`src/rtl/fm_sweep_pkg.sv`:
```
// fm_sweep_pkg
//   Shared definitions for the FM sweep generator and the DDS top-level
//   wrapper: the sweep state encoding and the default value widths.
//   Optional feature macro used by fm_sweep_gen: FM_SWEEP_TRIANGLE_EN.
package fm_sweep_pkg;

    // Default phase-increment width (matches the DDS accumulator width).
    localparam int FM_W     = 32;
    // Default width of the step-count and dwell registers.
    localparam int FM_CNT_W = 16;

    typedef enum logic [1:0] {
        ST_IDLE = 2'd0,
        ST_UP   = 2'd1,
        ST_DOWN = 2'd2
    } sweep_state_t;

endpackage

```
`src/rtl/fm_sweep_timer.sv`:
```
// fm_sweep_timer
//   Dwell counter for the sweep generator. Counts dc = 0..D and raises
//   tick for the single cycle in which dc == D (while enabled), then wraps.
// Ports:
//   clk    in   system clock
//   rst    in   asynchronous active-low reset
//   load   in   capture a new dwell value D and restart the count at 0
//   clr    in   restart the count at 0 (abort)
//   en     in   count enable (sweep running)
//   dwell  in   dwell value D captured on load
//   tick   out  step event: dc == D while enabled
module fm_sweep_timer #(
    parameter int CNT_W = 16
) (
    input  logic             clk,
    input  logic             rst,
    input  logic             load,
    input  logic             clr,
    input  logic             en,
    input  logic [CNT_W-1:0] dwell,
    output logic             tick
);

    localparam logic [CNT_W-1:0] DC_ONE = {{(CNT_W-1){1'b0}}, 1'b1};

    logic [CNT_W-1:0] d_reg;
    logic [CNT_W-1:0] dc_reg;

    always_ff @(posedge clk or negedge rst) begin
        if (!rst) begin
            d_reg  <= '0;
            dc_reg <= '0;
        end else if (load) begin
            d_reg  <= dwell;
            dc_reg <= '0;
        end else if (clr) begin
            dc_reg <= '0;
        end else if (en) begin
            if (dc_reg == d_reg) begin
                dc_reg <= '0;
            end else begin
                dc_reg <= dc_reg + DC_ONE;
            end
        end
    end

    assign tick = en && (dc_reg == d_reg);

endmodule

```
`src/rtl/fm_sweep_gen.sv`:
```
// fm_sweep_gen
//   Linear frequency-sweep (chirp) generator. Produces the signed modulation
//   phase increment faza_m for the dds_fm accumulator: starts at f_start and
//   adds f_step every D+1 clocks for N steps. Single-shot or repeating,
//   sawtooth or (optionally) triangle. Drives faza_m = 0 when idle.
//   Optional feature macro: FM_SWEEP_TRIANGLE_EN (enables the DOWN state and
//   the tri_mode input; otherwise sawtooth only and tri_mode is ignored).
// Ports:
//   clk          in   system clock (shared with dds_fm)
//   rst          in   asynchronous active-low reset
//   start        in   one-cycle sweep request, honoured only when idle
//   stop         in   synchronous abort, honoured in any state (wins over start)
//   f_start      in   first increment value (signed)
//   f_step       in   increment added per step (signed, negative sweeps down)
//   n_steps      in   number of steps N; the sweep holds N+1 values
//   dwell        in   hold count D; each value lasts D+1 clocks
//   repeat_mode  in   0 = single shot, 1 = restart continuously
//   tri_mode     in   1 = triangle shape
//   faza_m       out  registered modulation increment
//   busy         out  high while a sweep is running
//   done         out  one-cycle pulse at each sweep completion
module fm_sweep_gen
    import fm_sweep_pkg::*;
#(
    parameter int W     = FM_W,
    parameter int CNT_W = FM_CNT_W
) (
    input  logic                clk,
    input  logic                rst,
    input  logic                start,
    input  logic                stop,
    input  logic signed [W-1:0] f_start,
    input  logic signed [W-1:0] f_step,
    input  logic [CNT_W-1:0]    n_steps,
    input  logic [CNT_W-1:0]    dwell,
    input  logic                repeat_mode,
    input  logic                tri_mode,
    output logic signed [W-1:0] faza_m,
    output logic                busy,
    output logic                done
);

`ifdef FM_SWEEP_TRIANGLE_EN
    localparam logic TRI_EN = 1'b1;
`else
    localparam logic TRI_EN = 1'b0;
`endif

    localparam logic [CNT_W-1:0] SC_ONE = {{(CNT_W-1){1'b0}}, 1'b1};

    sweep_state_t        state_reg, state_next;
    logic signed [W-1:0] faza_reg, faza_next;
    logic [CNT_W-1:0]    sc_reg, sc_next;
    logic                busy_reg, busy_next;
    logic                done_reg, done_next;
    logic                start_load;

    // Parameters captured at start; later input changes are ignored.
    logic signed [W-1:0] fstart_reg;
    logic signed [W-1:0] fstep_reg;
    logic [CNT_W-1:0]    n_reg;
    logic                rpt_reg;
    logic                tri_reg;

    logic                tick;

    fm_sweep_timer #(
        .CNT_W (CNT_W)
    ) u_timer (
        .clk   (clk),
        .rst   (rst),
        .load  (start_load),
        .clr   (stop),
        .en    (state_reg != ST_IDLE),
        .dwell (dwell),
        .tick  (tick)
    );

    always_ff @(posedge clk or negedge rst) begin
        if (!rst) begin
            state_reg  <= ST_IDLE;
            faza_reg   <= '0;
            sc_reg     <= '0;
            busy_reg   <= 1'b0;
            done_reg   <= 1'b0;
            fstart_reg <= '0;
            fstep_reg  <= '0;
            n_reg      <= '0;
            rpt_reg    <= 1'b0;
            tri_reg    <= 1'b0;
        end else begin
            state_reg <= state_next;
            faza_reg  <= faza_next;
            sc_reg    <= sc_next;
            busy_reg  <= busy_next;
            done_reg  <= done_next;
            if (start_load) begin
                fstart_reg <= f_start;
                fstep_reg  <= f_step;
                n_reg      <= n_steps;
                rpt_reg    <= repeat_mode;
                // Constant zero in the sawtooth-only build, so the DOWN
                // branch below is unreachable and pruned.
                tri_reg    <= tri_mode & TRI_EN;
            end
        end
    end

    always_comb begin
        state_next = state_reg;
        faza_next  = faza_reg;
        sc_next    = sc_reg;
        busy_next  = busy_reg;
        done_next  = 1'b0;
        start_load = 1'b0;

        if (stop) begin
            state_next = ST_IDLE;
            faza_next  = '0;
            sc_next    = '0;
            busy_next  = 1'b0;
        end else begin
            case (state_reg)
                ST_IDLE: begin
                    if (start) begin
                        start_load = 1'b1;
                        state_next = ST_UP;
                        faza_next  = f_start;
                        sc_next    = '0;
                        busy_next  = 1'b1;
                    end
                end
                ST_UP: begin
                    if (tick) begin
                        if (sc_reg != n_reg) begin
                            faza_next = faza_reg + fstep_reg;
                            sc_next   = sc_reg + SC_ONE;
                        end else if (tri_reg && (n_reg != '0)) begin
                            // Top of the triangle: turn around without
                            // repeating the peak value.
                            state_next = ST_DOWN;
                            faza_next  = faza_reg - fstep_reg;
                            sc_next    = n_reg - SC_ONE;
                        end else if (rpt_reg) begin
                            faza_next = fstart_reg;
                            sc_next   = '0;
                            done_next = 1'b1;
                        end else begin
                            state_next = ST_IDLE;
                            faza_next  = '0;
                            sc_next    = '0;
                            busy_next  = 1'b0;
                            done_next  = 1'b1;
                        end
                    end
                end
`ifdef FM_SWEEP_TRIANGLE_EN
                ST_DOWN: begin
                    if (tick) begin
                        if (sc_reg != '0) begin
                            faza_next = faza_reg - fstep_reg;
                            sc_next   = sc_reg - SC_ONE;
                        end else begin
                            done_next = 1'b1;
                            if (rpt_reg) begin
                                // Bottom already held: resume one step up.
                                state_next = ST_UP;
                                faza_next  = fstart_reg + fstep_reg;
                                sc_next    = SC_ONE;
                            end else begin
                                state_next = ST_IDLE;
                                faza_next  = '0;
                                sc_next    = '0;
                                busy_next  = 1'b0;
                            end
                        end
                    end
                end
`endif
                default: begin
                    state_next = ST_IDLE;
                    faza_next  = '0;
                    sc_next    = '0;
                    busy_next  = 1'b0;
                end
            endcase
        end
    end

    assign faza_m = faza_reg;
    assign busy   = busy_reg;
    assign done   = done_reg;

endmodule
```
`config.mk`:
```
export PLATFORM = ihp-sg13g2
export DESIGN_NAME = fm_sweep_gen
export DESIGN_NICKNAME = d
export VERILOG_FILES = /design/src/rtl/fm_sweep_pkg.sv /design/src/rtl/fm_sweep_timer.sv /design/src/rtl/fm_sweep_gen.sv
export SDC_FILE = /design/constraint.sdc
export NUM_CORES = 1
export LEC_CHECK = 0
export BUFFER_PORTS_ARGS = -buffer_cell sg13g2_buf_2
export CAP_MARGIN = 20
export CORE_AREA = 20 20 306 224
export CTS_BUF_LIST = sg13g2_buf_4
export CTS_CLUSTER_DIAMETER = 60
export DETAILED_ROUTE_END_ITERATION = 16
export DIE_AREA = 0 0 326 244
export PLACE_DENSITY = 0.48
export SLEW_MARGIN = 30
export SYNTH_ARGS = -nofsm -noshare
export SYNTH_HDL_FRONTEND = slang
export SYNTH_HIERARCHICAL = 1
export SYNTH_SLANG_ARGS = --single-unit
```
`constraint.sdc`:
```
create_clock -name clk -period 4 [get_ports clk]
set_input_delay 0.4 -clock clk [delete_from_list [all_inputs] [get_ports clk]]
set_output_delay 0.4 -clock clk [all_outputs]
set_load 0.02 [all_outputs]
```
==> results of run 1 <==
## cells by family after synthesis
| family | share of synthesized area (%) |
|---|---|
| AO/OA/AOI/OAI | 13.6 |
| XOR/XNOR | 6.14 |
| buffers and inverters | 5.92 |
| flip-flops | 46.9 |
| multiplexers | 10.6 |
| AND/OR/NAND/NOR | 16.9 |
## routing by layer
metal	part of all wire, %	routed length (um)	track usage [%]	vias up
Metal1	-	-	-	3990
Metal2	49	18800	13.9	3475
Metal3	51	19500	11.9	68
Metal4	0.70	272	0	0
Metal5	0	0	0	-
## Yosys cell counts, drive strengths merged
cell type  number  area [um^2]
nor2b          10         90.7
inv            36          196
nand2          76          552
nand3b          3         38.1
or2            15          140
and4            8          116
and3            8          102
nor3           15          151
or3             9          118
a221oi         20          290
xnor2          28          406
nor4           20          283
or4             2         29.0
mux2           99         1800
and2           26          238
nor2           55          399
o21ai         100          907
nand4          19          207
a21o           20          254
xor2           44          639
nand3          30          272
a21oi          64          581
buf            80          813
a22oi          26          282
nand2b         16          145
dfrbpq        163         7990
## metrics by stage
stage               setup WS [ps]  power (W)  hold WS, ps  cells  utilization (%)
floorplan                    1960    0.00327          263    992                -
global placement             1550    0.00349          277   1130             31.5
detailed placement           1550    0.00350          281   1130             31.5
CTS                          1530    0.00439          143   1182             32.8
global route                 1300    0.00458          121   1182             32.8
finish                       1600    0.00436          177   1182             32.8
## where the power goes
group	total (W)	internal (W)	switching, W
registers	0.00266	0.00250	0.000161
clock network	0.000887	0.000450	0.000434
logic	0.000819	0.000390	0.000428
## critical path, stage by stage (launching register included)
cell	delay, ps
dfrbpq_1	230
xor2_1	130
nor4_2	200
nand4_1	340
nor2_1	200
nand2_1	90
nand2_1	80
nor2_1	110
buf_1	170
nor2_1	290
buf_1	240
nand3_1	110
o21ai_1	90
## layout make-up
cell class / count / area [um^2] / share of cell area, %
clock buffers: 49 / 711 / 3.79
inverters: 36 / 196 / 1.04
multi-input cells: 713 / 8040 / 42.8
repair buffers: 218 / 1830 / 9.72
clock inverters: 3 / 16.3 / 0.0870
flip-flops and latches: 163 / 7990 / 42.5
## placed cells by master (no fill, tap or decap), drive strengths merged
master  instances
buf           267
dfrbpq        163
o21ai         100
mux2           99
nand2          76
a21oi          64
nor2           55
xor2           44
inv            39
nand3          30
xnor2          28
a22oi          26
and2           26
a221oi         20
a21o           20
nor4           20
nand4          19
nand2b         16
or2            15
nor3           15
nor2b          10
or3             9
and4            8
and3            8
nand3b          3
or4             2
## worst paths after layout
check,from,end,slack [ps],depth (start not counted)
max in group asynchronous,rst,fstart_reg[10]$_DFFE_PN0P_,2770,5
worst max register to register,u_timer/dc_reg[12]$_DFFE_PN0P_,sc_reg[15]$_DFFE_PN0P_,1600,12
worst max-delay path,u_timer/dc_reg[12]$_DFFE_PN0P_,sc_reg[15]$_DFFE_PN0P_,1600,12
worst min-delay path,f_step[14],fstep_reg[14]$_DFFE_PN0P_,180,2
worst min register to register,fstart_reg[13]$_DFFE_PN0P_,fstart_reg[13]$_DFFE_PN0P_,300,2
min in group asynchronous,rst,n_reg[0]$_DFFE_PN0P_,240,1
==> results.sh, run 1 <==
export IMPL_n_tap_cell=0
export IMPL_cts_resized=0
export IMPL_via_per_inst=6.37
export IMPL_gp_congestion=0.505
export IMPL_ios=136
export IMPL_hpwl_um=30000
export IMPL_antenna_found_initial=0
export IMPL_clock_sinks=163
export IMPL_rsz0062_at_grt="no"
export IMPL_fmaxAchievable_ghz=0.417
export IMPL_clockBufferDepth=3
export IMPL_synth_area_um2=17000
export IMPL_final_nets=1283
export IMPL_syn2layout_area_growth_pct=10.2
export IMPL_n_antenna_cell=0
export IMPL_track_usage_pct=6.40
export IMPL_synthCells=992
export IMPL_htree_levels=5
export IMPL_min_period_ps=2400
export IMPL_layout_drive_gt1_share_pct=16.8
export IMPL_die_w_um=326
export IMPL_yosysWarnings=4
export IMPL_slew_violations=0
export IMPL_rows=53
export IMPL_grt_max_degree=17
export IMPL_insertion_delay_ps=410
export IMPL_port_buffers=134
export IMPL_overflow=0
export IMPL_crit_required_ps=4280
export IMPL_maxSlewHeadroom_pct=82.8
export IMPL_cap_viol_max_count=0
export IMPL_peakVddDrop_mv=3.48
export IMPL_p_per_area_nw_per_um2=232
export IMPL_avgSynthCellArea_um2=17.2
export IMPL_core_um2=57200
export IMPL_drt_first_pass_iters=4
export IMPL_cts_root_buf="buf_4"
export IMPL_start_util_pct=29.8
export IMPL_postLayoutCellArea_um2=18800
export IMPL_synth_cell_types=36
export IMPL_power_leakage_nw=2490
export IMPL_antenna_left=0
export IMPL_fillers=3746
export IMPL_ys_seq_area_share_pct=46.9
export IMPL_cts_tree="built"
export IMPL_path_clk_slew_ps=50
export IMPL_cts_buffers=49
export IMPL_worst_pin_slew_ps=430
export IMPL_post_cts_setup_buffer_count=0
export IMPL_drtIter0Drc=276
export IMPL_grt_pass1_vias=8151
export IMPL_cp_max_fo=8
export IMPL_drv_fanout=1
export IMPL_violations="fanout limit"
export IMPL_hold_viol=0
export IMPL_critical_path_class="register to register"
export IMPL_drcViolationCount=0
export IMPL_place_area_um2=18000
export IMPL_vias=7533
export IMPL_crit_path_end_kind="register"
export IMPL_die_height_um=244
export IMPL_wl_um=38600
export IMPL_yosys_register_bits=163
export IMPL_period_share_pct=60.0
export IMPL_hold_class="primary input to register"
export IMPL_setup_viol=0
export IMPL_startpoint_type="register"
export IMPL_ctsHoldBuffers=0
export IMPL_die_area_um2=79500
export IMPL_drt_wirelength_per_cell_um=32.6
export IMPL_outcome="finished, violations left"
export IMPL_finClkSkew_ps=15.0
export IMPL_grt_pass1_wl_um=58200
export IMPL_crit_arrival_ps=2680
export IMPL_finalSetupTns_ps=0
export IMPL_syn_num_nets=1094
No activity file was read; power rests on OpenSTA's default activity.
==> run 2, diff against run 1 <==
- ABC_AREA: default -> 1
- CORE_AREA: 20 20 306 224 -> 20 20 291 213
- DIE_AREA: 0 0 326 244 -> 0 0 311 233
- PLACE_DENSITY: 0.48 -> 0.49
- clock period: 4 -> 2.21 ns (I/O delays scaled with it)
==> results.sh, run 2 <==
export IMPL_min_period_ps=3330
export IMPL_port_buffers=134
export IMPL_cp_max_fo=3
export IMPL_avgSynthCellArea_um2=16.4
export IMPL_fillers=3228
export IMPL_overflow=0
export IMPL_synth_area_um2=15300
export IMPL_hpwl_um=27700
export IMPL_insertion_delay_ps=400
export IMPL_clock_sinks=163
export IMPL_clockBufferDepth=3
export IMPL_cts_buffers=49
export IMPL_finalHoldWorstSlack_ps=37.7
export IMPL_yosys_area_top_type="dfrbpq_1"
export IMPL_route_metal3_wl_um=18100
export IMPL_critical_path_class="register to register"
export IMPL_antenna_found_initial=0
export IMPL_synth_cell_types=33
export IMPL_yosys_top_cells_count="dfrbpq_1, nand2_1, inv_1"
export IMPL_cts_root_buf="buf_4"
export IMPL_ys_seq_area_share_pct=52.3
export IMPL_setup_viol=17
export IMPL_crit_path_end_kind="register"
export IMPL_drt_wirelength_per_cell_um=25.6
export IMPL_register_area_um2=8000
export IMPL_syn2layout_area_growth_pct=37.7
export IMPL_place_area_um2=17800
export IMPL_hold_viol=0
export IMPL_drtIter0Drc=275
export IMPL_fin_ws_ps=-1120
export IMPL_rsz0062_at_grt="yes"
export IMPL_grt_pass1_vias=8623
export IMPL_crit_arrival_ps=3600
export IMPL_gp_congestion=0.509
export IMPL_die_w_um=311
export IMPL_final_common_cell="buf_1"
export IMPL_p_per_area_nw_per_um2=446
export IMPL_power_leakage_nw=2000
export IMPL_track_usage_pct=6.97
export IMPL_finClkSkew_ps=17.0
export IMPL_crit_required_ps=2480
export IMPL_antenna_left=0
export IMPL_grt_pass1_wl_um=58600
export IMPL_core_um2=51200
export IMPL_grt_max_degree=17
export IMPL_violations="fanout limit, setup timing"
export IMPL_layout_common_cells="buf_1, buf_2, dfrbpq_1"
export IMPL_peakVddDrop_mv=10.2
export IMPL_cp_slowest_stage_delay_ps=200
export IMPL_n_tap_cell=0
export IMPL_worst_pin_slew_ps=373
export IMPL_multi_input_area_um2=6510
export IMPL_drt_first_pass_iters=4
export IMPL_hold_class="primary input to register"
export IMPL_synthCells=931
export IMPL_ios=136
export IMPL_synth_top_area_share_pct=52.3
export IMPL_start_util_pct=29.9
export IMPL_startpoint_type="register"
export IMPL_cap_viol_max_count=0
export IMPL_rows=50
export IMPL_vias=7988
export IMPL_outcome="finished, violations left"
export IMPL_path_clk_slew_ps=50
export IMPL_route_metal4_wl_um=509
export IMPL_drv_fanout=1
export IMPL_final_nets=1590
export IMPL_die_area_um2=72500
export IMPL_htree_levels=5
export IMPL_slew_violations=0
export IMPL_cts_tree="built"
export IMPL_synth_most_common_cell="dfrbpq_1"
export IMPL_yosys_register_bits=163
export IMPL_postLayoutCellArea_um2=21000
export IMPL_total_power_w=0.00939
export IMPL_via_per_inst=5.36
export IMPL_period_share_pct=151
export IMPL_drcViolationCount=0
export IMPL_synth_area_leaders="dfrbpq_1, mux2_1, nand2_1"
export IMPL_syn_num_nets=1033
export IMPL_yosysWarnings=4
export IMPL_n_antenna_cell=0
export IMPL_wl_metal2_um=19600
export IMPL_wl_um=38200
export IMPL_slowest_stage="dfrbpq_2"
export IMPL_maxSlewHeadroom_pct=85.1
export IMPL_fmaxAchievable_ghz=0.300
export IMPL_crit_path_frequent_cell="nand2_2"
export IMPL_ys_flop_type="dfrbpq_1"
export IMPL_die_height_um=233
export IMPL_layout_drive_gt1_share_pct=20.1
-- run 2: cell types whose count changed in the layout (fill, tap and decap cells not counted), moves of 15 or more --
cell           before  now
nand2_1            76  119
a21oi_1            64   41
and2_1             25    3
mux2_1             98   56
xnor2_1            28   11
nand2_2             0   41
inv_2               0   15
a21o_1             20    0
nand4_1            19    2
dlygate4sd3_1       0   95
inv_1              39  110
buf_1              84  278
buf_2             134  159
-- run 2: what timing repair did --
action	4_1_cts	5_1_grt
pin swaps	14	24
setup buffers	142	25
endpoints found under the setup margin	16	30
hold buffers	78	17
gates resized for setup	20	33
endpoints found under the hold margin	78	17
-- run 2: path summary, 6_finish.rpt --
path / start / end / slack (ps) / depth (start not counted)
min in group asynchronous: rst / faza_m[22]$_DFFE_PN0P_ / 120 / 1
hold / removal: f_step[20] / fstep_reg[20]$_DFFE_PN0P_ / 40 / 3
setup / recovery: fstep_reg[1]$_DFFE_PN0P_ / faza_m[21]$_DFFE_PN0P_ / -1120 / 41
setup reg to reg: fstep_reg[1]$_DFFE_PN0P_ / faza_m[21]$_DFFE_PN0P_ / -1120 / 41
max in group asynchronous: rst / n_reg[4]$_DFFE_PN0P_ / 1410 / 4
hold reg to reg: fstart_reg[0]$_DFFE_PN0P_ / fstart_reg[0]$_DFFE_PN0P_ / 300 / 2
-- run 2: metrics by stage --
stage	util [%]	setup TNS, ps	std cells	worst slack [ps]
final	41.1	-12560	1491	-1120
after global routing	41.1	-18820	1491	-1480
after CTS	40.9	-11340	1507	-889
after detailed placement	34.8	-7400	1233	-934
after global placement	34.8	-6900	1233	-871
after floorplan	-	-4830	931	-751
-- run 2: cell type report --
| class | instances | share of cell area (%) |
|---|---|---|
| Sequential cell | 163 | 38.0 |
| Multi-Input combinational cell | 617 | 31.0 |
| Timing Repair Buffer | 536 | 24.2 |
| Clock buffer | 49 | 3.38 |
| Inverter | 121 | 3.32 |
| Clock inverter | 5 | 0.129 |
-- run 2: cells by family after synthesis --
family                    share of synthesized area, %
DFF                                               52.3
and+or+nand+nor                                   17.3
muxes                                             6.78
xor gates and xnor gates                          5.51
buffers and inverters                             5.94
AOI/OAI and AO/OA                                 12.3
-- run 2: per-layer routing --
metal / GRT usage, % / up-vias / part of all wire (%)
Metal5: 0 / - / 0
Metal2: 16.1 / 3574 / 51
Metal3: 12.1 / 70 / 47
Metal4: 0.100 / 0 / 1.3
Metal1: - / 4344 / -
-- run 2: worst max-delay path, delay by kind of cell (launching register included) --
family,cells,cell delay (ps)
buffers and inverters,12,830
and+or+nand+nor,24,1780
AOI/OAI and AO/OA,5,340
DFF,1,200
-- run 2: power by group --
part / internal [W] / switching, W / total [W]
Combinational: 0.00135 / 0.00135 / 0.00269
Clock: 0.000818 / 0.000785 / 0.00160
Sequential: 0.00483 / 0.000270 / 0.00510
==> run 3, diff against run 2 <==
- CORE_AREA: 20 20 291 213 -> 20 20 242 179
- DIE_AREA: 0 0 311 233 -> 0 0 262 199
- PLACE_DENSITY: 0.49 -> 0.67
==> results.sh, run 3 (synthesis results as in run 2) <==
export IMPL_outcome="finished, violations left"
export IMPL_violations="fanout limit, setup timing"
export IMPL_clockBufferDepth=3
export IMPL_die_area_um2=52100
export IMPL_n_tap_cell=0
export IMPL_p_comb_share_pct=28.1
export IMPL_cts_tree="built"
export IMPL_r2r_end="faza_m[2]$_DFFE_PN0P_"
export IMPL_drv_fanout=1
export IMPL_min_to="fstart_reg[17]$_DFFE_PN0P_"
export IMPL_setup_viol=20
export IMPL_min_period_ps=3330
export IMPL_cp_max_fo=3
export IMPL_antenna_left=0
export IMPL_fmaxAchievable_ghz=0.300
export IMPL_overflow=0
export IMPL_p_per_area_nw_per_um2=443
export IMPL_peakVddDrop_mv=7.04
export IMPL_total_power_w=0.00927
export IMPL_final_nets=1578
export IMPL_rr_worst_depth=40
export IMPL_via_per_inst=5.51
export IMPL_drcViolationCount=0
export IMPL_p_switching_w=0.00234
export IMPL_power_leakage_nw=968
export IMPL_drt_wirelength_per_cell_um=24.8
export IMPL_fillers=1852
export IMPL_antenna_found_initial=0
export IMPL_grt_pass1_vias=8725
export IMPL_hp_start="f_start[17]"
export IMPL_crit_required_ps=2470
export IMPL_crit_arrival_ps=3590
export IMPL_grt_pass1_wl_um=57700
export IMPL_startpoint_type="register"
export IMPL_drtIter0Drc=310
export IMPL_drt_first_pass_iters=5
export IMPL_crit_path_end_kind="register"
export IMPL_rrSetupSlack_ps=-1120
export IMPL_insertion_delay_ps=390
export IMPL_maxSlewHeadroom_pct=87.8
export IMPL_cts_buffers=49
export IMPL_port_buffers=134
export IMPL_finClkSkew_ps=13.7
export IMPL_cts_root_buf="buf_4"
export IMPL_slowest_stage="dfrbpq_2"
export IMPL_rsz0062_at_grt="yes"
export IMPL_die_w_um=262
export IMPL_gp_congestion=0.524
export IMPL_fin_ws_ps=-1120
export IMPL_syn2layout_area_growth_pct=37.0
export IMPL_wl_um=36700
export IMPL_final_common_cell="buf_1"
export IMPL_die_height_um=199
export IMPL_start_util_pct=44.5
export IMPL_slew_violations=0
export IMPL_crit_path_frequent_cell="buf_1"
export IMPL_cp_slowest_stage_delay_ps=210
export IMPL_hold_class="primary input to register"
export IMPL_holdPathStages=3
export IMPL_clock_sinks=163
export IMPL_track_usage_pct=9.47
export IMPL_layout_common_cells="buf_1, dfrbpq_1, buf_2"
export IMPL_hpwl_um=25300
export IMPL_grt_max_degree=17
export IMPL_hold_viol=0
export IMPL_layout_drive_gt1_share_pct=20.6
export IMPL_seqPwrFrac_pct=55.1
export IMPL_p_sw_share_pct=25.2
export IMPL_vias=8153
export IMPL_ios=136
export IMPL_critical_path_class="register to register"
export IMPL_htree_levels=5
export IMPL_core_um2=34400
export IMPL_finalSetupTns_ps=-11870
export IMPL_path_clk_slew_ps=40
export IMPL_period_share_pct=151
export IMPL_cap_viol_max_count=0
export IMPL_timing_rr_start="fstep_reg[1]$_DFFE_PN0P_"
export IMPL_worst_pin_slew_ps=306
export IMPL_rows=41
export IMPL_n_antenna_cell=0
export IMPL_pwr_share_clk_pct=16.8
export IMPL_p_int_w=0.00693
run 3: critical path: cells and delay by family, from the launching register on:
kind	cells	cell delay [ps]
xor+xnor	1	130
compound gates	3	250
flops	1	210
buf+inv	35	2560
simple gates	1	50
run 3: layout make-up:
cell class	count	area, um^2	area share (%)
timing repair buffer	524	4950	23.6
inverter	121	697	3.33
sequential	163	8000	38.2
clock buffer	49	711	3.40
clock inverter	5	27.2	0.130
multi-input combinational	617	6560	31.3
run 3: stage by stage:
step | hold WS, ps | setup WS, ps | cell area [um^2] | cells | util (%)
CTS | 0.294 | -826 | 20700 | 1535 | 60.4
detailed placement | 291 | -879 | 17600 | 1213 | 51.3
floorplan | 268 | -751 | 15300 | 931 | -
global placement | 282 | -810 | 17600 | 1213 | 51.3
global route | 3.08 | -1410 | 20900 | 1479 | 60.9
finish | 27.9 | -1120 | 20900 | 1479 | 60.9
run 3: power by group through the flow:
| stage | Combinational [W] | Clock [W] | Sequential [W] |
|---|---|---|---|
| 2_1_floorplan | 0.00130 | 0 | 0.00518 |
| 3_3_place_gp | 0.00208 | 0 | 0.00513 |
| 3_5_place_dp | 0.00212 | 0 | 0.00514 |
| 4_1_cts | 0.00268 | 0.00157 | 0.00510 |
| 5_1_grt | 0.00292 | 0.00171 | 0.00516 |
| 6_report | 0.00261 | 0.00156 | 0.00511 |
run 3: worst max-delay path by stage:
stage / start / end / slack (ps) / cells after the start
2_1_floorplan: faza_m[0]$_DFFE_PN0P_ / faza_m[31]$_DFFE_PN0P_ / -750 / 38
3_3_place_gp: fstep_reg[0]$_DFFE_PN0P_ / faza_m[30]$_DFFE_PN0P_ / -810 / 37
3_5_place_dp: fstep_reg[0]$_DFFE_PN0P_ / faza_m[31]$_DFFE_PN0P_ / -880 / 38
4_1_cts: fstep_reg[0]$_DFFE_PN0P_ / faza_m[31]$_DFFE_PN0P_ / -830 / 38
5_1_grt: fstep_reg[1]$_DFFE_PN0P_ / faza_m[31]$_DFFE_PN0P_ / -1410 / 39
6_report: fstep_reg[1]$_DFFE_PN0P_ / faza_m[2]$_DFFE_PN0P_ / -1120 / 40
run 3: per-layer routing:
metal / up-vias / global-route usage (%) / wire length (um) / share of wire [%]
Metal1: 4327 / - / - / -
Metal2: 3644 / 22.6 / 18900 / 52
Metal3: 182 / 15.5 / 16600 / 45
Metal4: 0 / 0.642 / 1210 / 3.3
Metal5: - / 0 / 0 / 0
run 3: repair_timing:
action,in CTS,in global routing
hold buffers,46,43
hold endpoints to repair,46,44
resized for setup,6,58
pin swaps,8,28
endpoints found under the setup margin,16,35
setup buffers,222,28
